## src/rtl/mem_arbiter.sv

```systemverilog
// Shared-memory arbiter between instruction fetch and data access ports.
// Data requests win over fetches; a wait counter aborts a bus cycle that never sees bus_ack.
module mem_arbiter #(
    parameter int unsigned TIMEOUT = 255
) (
    input  logic        clk,
    input  logic        rst,
    input  logic        if_req,
    input  logic [31:0] if_addr,
    input  logic [1:0]  d_rw,
    input  logic [31:0] d_addr,
    input  logic [31:0] d_wdata,
    input  logic [31:0] bus_rdata,
    input  logic        bus_ack,
    output logic        bus_req,
    output logic        bus_we,
    output logic [31:0] bus_addr,
    output logic [31:0] bus_wdata,
    output logic [31:0] if_rdata,
    output logic [31:0] d_rdata,
    output logic        if_done,
    output logic        d_done,
    output logic        stall,
    output logic        bus_err
);

    localparam int unsigned AW = 32;
    localparam int unsigned DW = 32;
    localparam int unsigned CW = 8;

    typedef enum logic [1:0] {
        IDLE  = 2'd0,
        DATA  = 2'd1,
        FETCH = 2'd2
    } state_t;

    state_t        state_q, state_d;
    logic [CW-1:0] cnt_q, cnt_d;

    logic          bus_req_d;
    logic          bus_we_d;
    logic [AW-1:0] bus_addr_d;
    logic [DW-1:0] bus_wdata_d;
    logic [DW-1:0] if_rdata_d;
    logic [DW-1:0] d_rdata_d;
    logic          if_done_d;
    logic          d_done_d;
    logic          bus_err_d;

    logic          d_valid;
    logic          d_pending;
    logic          if_pending;

    // A requester whose done is showing this cycle is about to advance, so it is no longer pending.
    assign d_valid    = (d_rw == 2'b01) || (d_rw == 2'b10);
    assign d_pending  = d_valid && !d_done;
    assign if_pending = if_req && !if_done;
    assign stall      = d_pending || if_pending;

    // Next-state and next registered output values.
    always_comb begin
        state_d     = state_q;
        cnt_d       = cnt_q;
        bus_req_d   = bus_req;
        bus_we_d    = bus_we;
        bus_addr_d  = bus_addr;
        bus_wdata_d = bus_wdata;
        if_rdata_d  = if_rdata;
        d_rdata_d   = d_rdata;
        if_done_d   = 1'b0;
        d_done_d    = 1'b0;
        bus_err_d   = bus_err;

        unique case (state_q)
            IDLE: begin
                if (d_pending) begin
                    state_d     = DATA;
                    cnt_d       = '0;
                    bus_req_d   = 1'b1;
                    bus_we_d    = d_rw[0];
                    bus_addr_d  = d_addr;
                    bus_wdata_d = d_wdata;
                end else if (if_pending) begin
                    state_d     = FETCH;
                    cnt_d       = '0;
                    bus_req_d   = 1'b1;
                    bus_we_d    = 1'b0;
                    bus_addr_d  = if_addr;
                    bus_wdata_d = '0;
                end
            end

            DATA, FETCH: begin
                if (bus_ack) begin
                    state_d   = IDLE;
                    bus_req_d = 1'b0;
                    if (state_q == DATA) begin
                        d_done_d = 1'b1;
                        if (!bus_we) begin
                            d_rdata_d = bus_rdata;
                        end
                    end else begin
                        if_done_d  = 1'b1;
                        if_rdata_d = bus_rdata;
                    end
                end else if (cnt_q == CW'(TIMEOUT - 1)) begin
                    // Abort: complete the requester with zero data and flag the error.
                    state_d   = IDLE;
                    bus_req_d = 1'b0;
                    bus_err_d = 1'b1;
                    if (state_q == DATA) begin
                        d_done_d  = 1'b1;
                        d_rdata_d = '0;
                    end else begin
                        if_done_d  = 1'b1;
                        if_rdata_d = '0;
                    end
                end else begin
                    cnt_d = cnt_q + CW'(1);
                end
            end

            default: begin
                state_d   = IDLE;
                bus_req_d = 1'b0;
            end
        endcase
    end

    // State and output registers; reset abandons any transaction in flight.
    always_ff @(posedge clk) begin
        if (rst) begin
            state_q   <= IDLE;
            cnt_q     <= '0;
            bus_req   <= 1'b0;
            bus_we    <= 1'b0;
            bus_addr  <= '0;
            bus_wdata <= '0;
            if_rdata  <= '0;
            d_rdata   <= '0;
            if_done   <= 1'b0;
            d_done    <= 1'b0;
            bus_err   <= 1'b0;
        end else begin
            state_q   <= state_d;
            cnt_q     <= cnt_d;
            bus_req   <= bus_req_d;
            bus_we    <= bus_we_d;
            bus_addr  <= bus_addr_d;
            bus_wdata <= bus_wdata_d;
            if_rdata  <= if_rdata_d;
            d_rdata   <= d_rdata_d;
            if_done   <= if_done_d;
            d_done    <= d_done_d;
            bus_err   <= bus_err_d;
        end
    end

endmodule

```

## config.mk

```make
export PLATFORM = asap7
export DESIGN_NAME = mem_arbiter
export DESIGN_NICKNAME = d
export VERILOG_FILES = /design/src/rtl/mem_arbiter.sv
export SDC_FILE = /design/constraint.sdc
export NUM_CORES = 1
export LEC_CHECK = 0
export ABC_AREA = 0
export ABC_CLOCK_PERIOD_IN_PS = 200
export BUFFER_PORTS_ARGS = -buffer_cell BUFx3_ASAP7_75t_R
export CORE_MARGIN = 2.5
export CORE_UTILIZATION = 47
export CORNER = BC
export CTS_BUF_LIST = BUFx4_ASAP7_75t_R BUFx8_ASAP7_75t_R
export DETAILED_ROUTE_END_ITERATION = 10
export PLACE_DENSITY = 0.81
export SLEW_MARGIN = 20
export SYNTH_ARGS = -nofsm -noshare
export SYNTH_HDL_FRONTEND = slang
export SYNTH_SLANG_ARGS = --single-unit
```

## constraint.sdc

```tcl
# times in ps, capacitances in fF
create_clock -name clk -period 200 [get_ports clk]
set_input_delay 20 -clock clk [delete_from_list [all_inputs] [get_ports clk]]
set_output_delay 20 -clock clk [all_outputs]
set_load 5 [all_outputs]
```

# Word-level counts from Yosys, hierarchy flattened
# Cells that the tools add are included.
# word_totals
reg_bits	143
input_bits	134
out_inout_bits	134
wordCells	79
# classes
addsub	1
n_eq_ne	10
n_mux	36
n_bitwise	3
reduce_logical	18
# op_table
operator	n
$mux 32	13
$mux 8	4
$pmux 8 s2	1
$mux 1	12
$add 8x1->8 const B	1
$eq 8x8->1 const B	1
$mux 2	4
$reduce_and 4->1	2
$ne 2x2->1 const B	3
$ne 3x3->1 const B	2
$reduce_and 3->1	2
$reduce_bool 2->1	3
$eq 2x1->1 const B	2
$eq 2x2->1 const B	2
$pmux 2 s2	1
$reduce_and 2->1	2
$reduce_or 2->1	2
$not 1->1	3
$logic_and 1x1->1	2
$logic_not 1->1	2
$logic_not 2->1	1
$logic_or 1x1->1	2
$pmux 1 s2	1

# Longest topological paths before layout
# Gate-level depths: netlist (run 1).
# logic_depth
ltp_word	5
mapped_depth	8

# Worst setup path before layout (run 1)
# OpenSTA, ideal clock, no wires.
# synth_path
path_type	reg-to-reg
start	register cnt_q[4]
end	register if_rdata[22]
setup_ps	6.0
arrival_time_ps	193.5
required_time_ps	194.0
path_slack_ps	0.5
stages_incl_launch_ff	7
path_buffers	1
path_cell_list	DFFHQNx1 > OR4x1 > OR4x2 > AO21x2 > BUFx6f > AO22x2 > AND2x4
# synth_via
elab_chain_cells	3
# synth_rtl
item	line	source
from (decl)	38	logic [CW-1:0] cnt_q, cnt_d;
from (signal assigned)	146	cnt_q <= cnt_d;
$eq 8x8->1	106	end else if (cnt_q == CW'(TIMEOUT - 1)) begin
$reduce_bool 2->1 (no source line)	n/a	
$reduce_and 3->1 (no source line)	n/a	
to (signal assigned)	151	if_rdata <= if_rdata_d;
to (decl)	19	output logic [31:0] if_rdata,
# Every way passes these cells.
# A chain may end at the register's enable or synchronous reset.

# Worst setup path after layout (run 1)
# layout_path
start	register cnt_q[5]
end	register if_rdata[25]
# The elaborated chain is that of the path after synthesis.

==> flow_metrics.env, run 1 <==
export IMPL_fin_util_pct=71.6
export IMPL_min_period_over_period_pct=98.6
export IMPL_synth_top_area_share_pct=44.9
export IMPL_dp_cells=1066
export IMPL_syn_to_final_growth_pct=48.4
export IMPL_die_x_um=19.1
export IMPL_crit_path_max_fanout=19
export IMPL_outcome="complete, no violations"
export IMPL_drv_slew=0
export IMPL_cts_root_buf="BUFx4"
export IMPL_port_buffers=267
export IMPL_vias_per_cell=6.42
export IMPL_yosysSeqAreaShare_pct=44.9
export IMPL_vias=8422
export IMPL_crit_required_ps=252
export IMPL_place_ws_ps=5.06
export IMPL_drt_wl_total_um=2960
export IMPL_tightest_slew_ps=94.5
export IMPL_drive_gt1_share_pct=59.6
export IMPL_synth_area_top_cells="DFFHQNx1 (45%), INVx1 (6.7%), AND2x4 (4.6%), AO22x2 (4.6%), OA211x2 (4.5%)"
export IMPL_syn_num_nets=860
export IMPL_h_tree_depth=4
export IMPL_synth_ff_type="DFFHQNx1"
export IMPL_rows=51
export IMPL_grt_pass1_vias=7945
export IMPL_synth_area_leader_cell="DFFHQNx1"
export IMPL_wl_m3_um=1280
export IMPL_drt_iter0_drc=178
export IMPL_dp_final_hpwl_um=1990
export IMPL_synth_seq_cells=143
export IMPL_ys_top_cells_by_count="DFFHQNx1 (143), INVx1 (143), BUFx2 (41)"
export IMPL_final_nets=1330
export IMPL_wl_m2_um=945
export IMPL_whs_ps=2.73
export IMPL_grt_max_degree=106
export IMPL_worst_setup_path_type="flip-flop to flip-flop"
export IMPL_antenna_cells=0
export IMPL_cp_arrival_ps=249
export IMPL_max_freq_mhz=5070
export IMPL_die_h_um=19.1
export IMPL_peakVddDrop_v=0.00781
export IMPL_regToRegSetupSlack_ps=3
export IMPL_wl_m4_um=521
export IMPL_r2r_cells=6
export IMPL_finClkSkew_ps=3.44
export IMPL_cpPeakStageDelay_ps=41
export IMPL_avgRoutedWirePerCell_um=2.26
export IMPL_clk_pin_slew_worst_paths_ps=13
export IMPL_cp_end_kind="flip-flop"
export IMPL_fin_cells=1311
export IMPL_synth_area_um2=92.9
export IMPL_setup_viol=0
export IMPL_maxSlewHeadroom_pct=70.5
export IMPL_grt_setup_unrepaired="no"
export IMPL_antenna_left=0
export IMPL_overflow=0
export IMPL_startpoint_type="flip-flop"
export IMPL_setup_tns_ps=0
export IMPL_r2r_start="cnt_q[5]"
export IMPL_core_area_um2=193
export IMPL_whs_path_depth=3
export IMPL_grt_pass1_wl_um=4390
export IMPL_power_density_mw_per_mm2=22200
export IMPL_yosys_cell_types_count=33
export IMPL_cts_buffers=17
export IMPL_async_reset_ff_share_pct=0
export IMPL_path_cells="OR4x1 > OR4x2 > AO21x2 > BUFx6f > AO22x2 > AND2x4"
export IMPL_cts_sinks=143
export IMPL_critPathSlowestCell="OR4x2"
export IMPL_drc=0
export IMPL_r2r_end="if_rdata[25]"
export IMPL_hold_path_class="primary input to flip-flop"
export IMPL_finalWorstSetupSlack_ps=2.88
export IMPL_die_area_um2=363
export IMPL_min_from="rst"
export IMPL_cts_tree="done"
export IMPL_insertion_delay_ps=57
export IMPL_first_pass_iters=4
export IMPL_io_pins=268
export IMPL_synthCells=726
export IMPL_start_util_pct=48.2
export IMPL_avgSynthCellArea_um2=0.128
export IMPL_yosysWarnings=1
export IMPL_p_leak_nw=95.6
export IMPL_clockBufferDepth=2
export IMPL_place_gp_congestion=0.557
export IMPL_cap_violations=0
export IMPL_whs_endpoint="d_rdata[21]"
export IMPL_hold_violations=0
export IMPL_grt_use_total_pct=9.54
export IMPL_final_min_clock_period_ps=197
## cell type report
cell class | count | area [µm²]
clock buffer | 20 | 3.35
multi-input combinational | 386 | 40.6
sequential | 143 | 41.7
tap | 102 | 2.97
inverter | 143 | 6.27
clock inverter | 12 | 1.05
fill | 869 | 54.7
timing repair buffer | 505 | 41.9
## critical path: cells and delay by family, from the launching register on
family	cells	cell delay, ps
AOI/OAI and AO/OA	2	46
buffers and inverters	1	16
DFF	1	38
and+or+nand+nor	3	85
## per-layer routing
metal / GRT usage [%] / part of all wire (%) / up-vias
M1: - / - / 3315
M4: 7.73 / 18 / 156
M3: 17.5 / 43 / 680
M7: 0 / 0 / -
M5: 4.25 / 6.9 / 5
M6: 0 / 0.10 / 2
M2: 17.7 / 32 / 4264
## per-stage QoR
stage                     area (µm²)  power (mW)
final                            138        3.06
after global routing             138        3.14
after CTS                        137        3.05
after detailed placement         118        2.07
after global placement           118        2.07
after floorplan                 92.9        1.82
## report_power, final
group	internal (mW)	switching [mW]	leakage, nW
Clock	0.467	0.446	3.67
Sequential	1.21	0.0289	23.3
Combinational	0.465	0.450	68.6
## registers in the layout, summed over array words and instances, names as in the netlist
signal     count
bus_req        1
bus_we         1
d_done         1
bus_addr      32
state_q        2
bus_err        1
cnt_q          8
bus_wdata     32
if_done        1
if_rdata      32
d_rdata       32
## worst max path at each step
stage,slack (ps),from,depth (start not counted),endpoint
3_5_place_dp,5,cnt_q[5],6,if_rdata[1]
6_report,3,cnt_q[5],6,if_rdata[25]
3_3_place_gp,7,cnt_q[5],6,if_rdata[1]
4_1_cts,4,d_done,3,d_done
5_1_grt,0.3,cnt_q[5],6,if_rdata[23]
2_1_floorplan,0.5,cnt_q[4],6,if_rdata[22]
## repair_timing
item | in CTS | in global routing
setup buffers | 0 | 2
gates resized for setup | 0 | 2
hold buffers | 198 | 13
endpoints found under the hold margin | 130 | 13
endpoints found under the setup margin | 0 | 3
## cell usage in the layout (no fill, tap or decap), types with 3 or more instances in the layout
cell        n
BUFx3     284
BUFx2     211
DFFHQNx1  143
INVx1     142
AO21x1     40
NAND2x1    38
AND3x1     38
NOR2x1     37
OA211x2    36
AO32x1     35
OA21x2     35
OR2x2      34
AO22x2     29
AND2x4     29
BUFx8      18
AND2x2     11
BUFx6f      8
INVx2       4
INVx5       4
AO22x1      3
## logic make-up (layout without fill, tap and decap cells)
logic type      count (synthesis)  in the layout  share of synthesized area (%)
simple gates                  198            198                           20.8
buf+inv                       197            680                           11.5
compound gates                185            185                           22.4
flops                         143            143                           44.9
xor+xnor                        3              3                          0.518
(Power assumes the default switching activity.)
==> inputs of run 2 (changes only) <==
- SETUP_SLACK_MARGIN: default -> 30.0
==> flow_metrics.env, run 2 (synthesized netlist as in run 1, its figures left out) <==
export IMPL_wl_m2_um=991
export IMPL_overflow=0
export IMPL_p_int_mw=2.16
export IMPL_start_util_pct=48.2
export IMPL_finalWorstSetupSlack_ps=10.5
export IMPL_tightest_slew_ps=71.7
export IMPL_cts_buffers=17
export IMPL_die_area_um2=363
export IMPL_cpPeakStageDelay_ps=42
export IMPL_final_nets=1368
export IMPL_wl_m3_um=1440
export IMPL_pwr_share_comb_pct=31.8
export IMPL_critPathSlowestCell="DFFHQNx2"
export IMPL_cap_violations=0
export IMPL_grt_pass1_wl_um=4610
export IMPL_dpl_cell_area_um2=118
export IMPL_power_density_mw_per_mm2=21700
export IMPL_power_share_clock_pct=28.5
export IMPL_cp_arrival_ps=242
export IMPL_outcome="complete, no violations"
export IMPL_whs_ps=2.63
export IMPL_most_common_layout_cells="BUFx3 (289), BUFx2 (220), INVx1 (141)"
export IMPL_grt_max_degree=61
export IMPL_vias=8894
export IMPL_setup_tns_ps=0
export IMPL_crit_start="cnt_q[4]"
export IMPL_final_area_um2=143
export IMPL_place_gp_congestion=0.551
export IMPL_final_min_clock_period_ps=189
export IMPL_die_x_um=19.1
export IMPL_num_fill_cells=810
export IMPL_port_buffers=267
export IMPL_drt_wl_total_um=3230
export IMPL_clockBufferDepth=2
export IMPL_r2r_start="cnt_q[4]"
export IMPL_first_pass_iters=4
export IMPL_p_leak_nw=102
export IMPL_cts_root_buf="BUFx4"
export IMPL_fin_cells=1348
export IMPL_vias_per_cell=6.60
export IMPL_io_pins=268
export IMPL_p_sw_share_pct=30.7
export IMPL_clk_pin_slew_worst_paths_ps=13
export IMPL_grt_use_total_pct=10.0
export IMPL_h_tree_depth=4
export IMPL_hold_path_class="primary input to flip-flop"
export IMPL_wl_m4_um=567
export IMPL_dp_final_hpwl_um=2000
export IMPL_worst_setup_path_type="flip-flop to flip-flop"
export IMPL_switching_power_mw=0.955
export IMPL_finClkSkew_ps=5.47
export IMPL_place_ws_ps=0.848
export IMPL_avgRoutedWirePerCell_um=2.39
export IMPL_cts_tree="done"
export IMPL_syn_to_final_growth_pct=54.2
export IMPL_crit_required_ps=252
export IMPL_die_h_um=19.1
export IMPL_setup_viol=0
export IMPL_regArea_um2=41.7
export IMPL_antenna_cells=0
export IMPL_min_period_over_period_pct=94.7
export IMPL_multi_input_area_um2=41.0
export IMPL_drive_gt1_share_pct=61.6
export IMPL_crit_path_max_fanout=16
export IMPL_grt_pass1_vias=8291
export IMPL_path_cells="OR4x1 > OR4x2 > AO21x2 > BUFx6f > AO22x2 > AND2x4"
export IMPL_grt_setup_unrepaired="yes"
export IMPL_cts_sinks=143
export IMPL_hold_violations=0
export IMPL_peakVddDrop_v=0.00802
export IMPL_min_from="bus_rdata[2]"
export IMPL_startpoint_type="flip-flop"
export IMPL_drt_iter0_drc=292
export IMPL_drc=0
export IMPL_layout_cells_most_common="BUFx3"
export IMPL_dp_cells=1068
export IMPL_drv_slew=0
export IMPL_maxSlewHeadroom_pct=77.6
export IMPL_antenna_left=0
export IMPL_seq_power_share_pct=39.7
export IMPL_max_freq_mhz=5280
export IMPL_insertion_delay_ps=59
export IMPL_rows=51
export IMPL_core_area_um2=193
export IMPL_cp_end_kind="flip-flop"
-- run 2: worst paths after layout --
path,to,slack [ps],cells past startpoint
setup / recovery,if_rdata[30],11,6
hold / removal,d_rdata[2],3,5
setup reg to reg,if_rdata[30],11,6
hold reg to reg,bus_wdata[20],46,2
-- run 2: metal layers --
metal,global-route usage [%],part of all wire [%],vias up
M7,0,0,-
M3,19.0,45,754
M6,0,0,2
M2,18.3,31,4574
M5,4.25,7.0,2
M1,-,-,3390
M4,8.03,18,172
-- run 2: critical path: cells and delay by family, from the launching register on --
family	cells	cell delay (ps)
DFF	1	42
buffers and inverters	1	20
AOI/OAI and AO/OA	2	45
and+or+nand+nor	3	76
-- run 2: timing repair --
item,CTS,global route
resized for setup,45,19
hold buffers,197,23
pin swaps,13,10
cloned,10,3
endpoints found under the setup margin,109,141
setup buffers,14,2
endpoints found under the hold margin,131,23
-- run 2: area by class of cell --
| type | count | area share, % |
|---|---|---|
| timing repair buffer | 543 | 32.7 |
| sequential | 143 | 29.1 |
| multi-input combinational | 386 | 28.6 |
| inverter | 143 | 4.41 |
| clock buffer | 18 | 2.15 |
| tap | 102 | 2.08 |
| clock inverter | 13 | 0.905 |
-- run 2: through the flow --
step | power [mW] | util, %
final | 3.11 | 74.4
after global routing | 3.18 | 74.4
after CTS | 3.07 | 73.0
after detailed placement | 2.07 | 61.2
after global placement | 2.07 | 61.2
after floorplan | 1.85 | -
-- run 2: power groups by stage --
stage / logic [mW] / registers (mW) / clock network, mW
finish: 0.989 / 1.24 / 0.887
global route: 1.02 / 1.24 / 0.920
CTS: 0.952 / 1.23 / 0.886
detailed placement: 0.802 / 1.27 / 0
global placement: 0.799 / 1.27 / 0
floorplan: 0.581 / 1.26 / 0
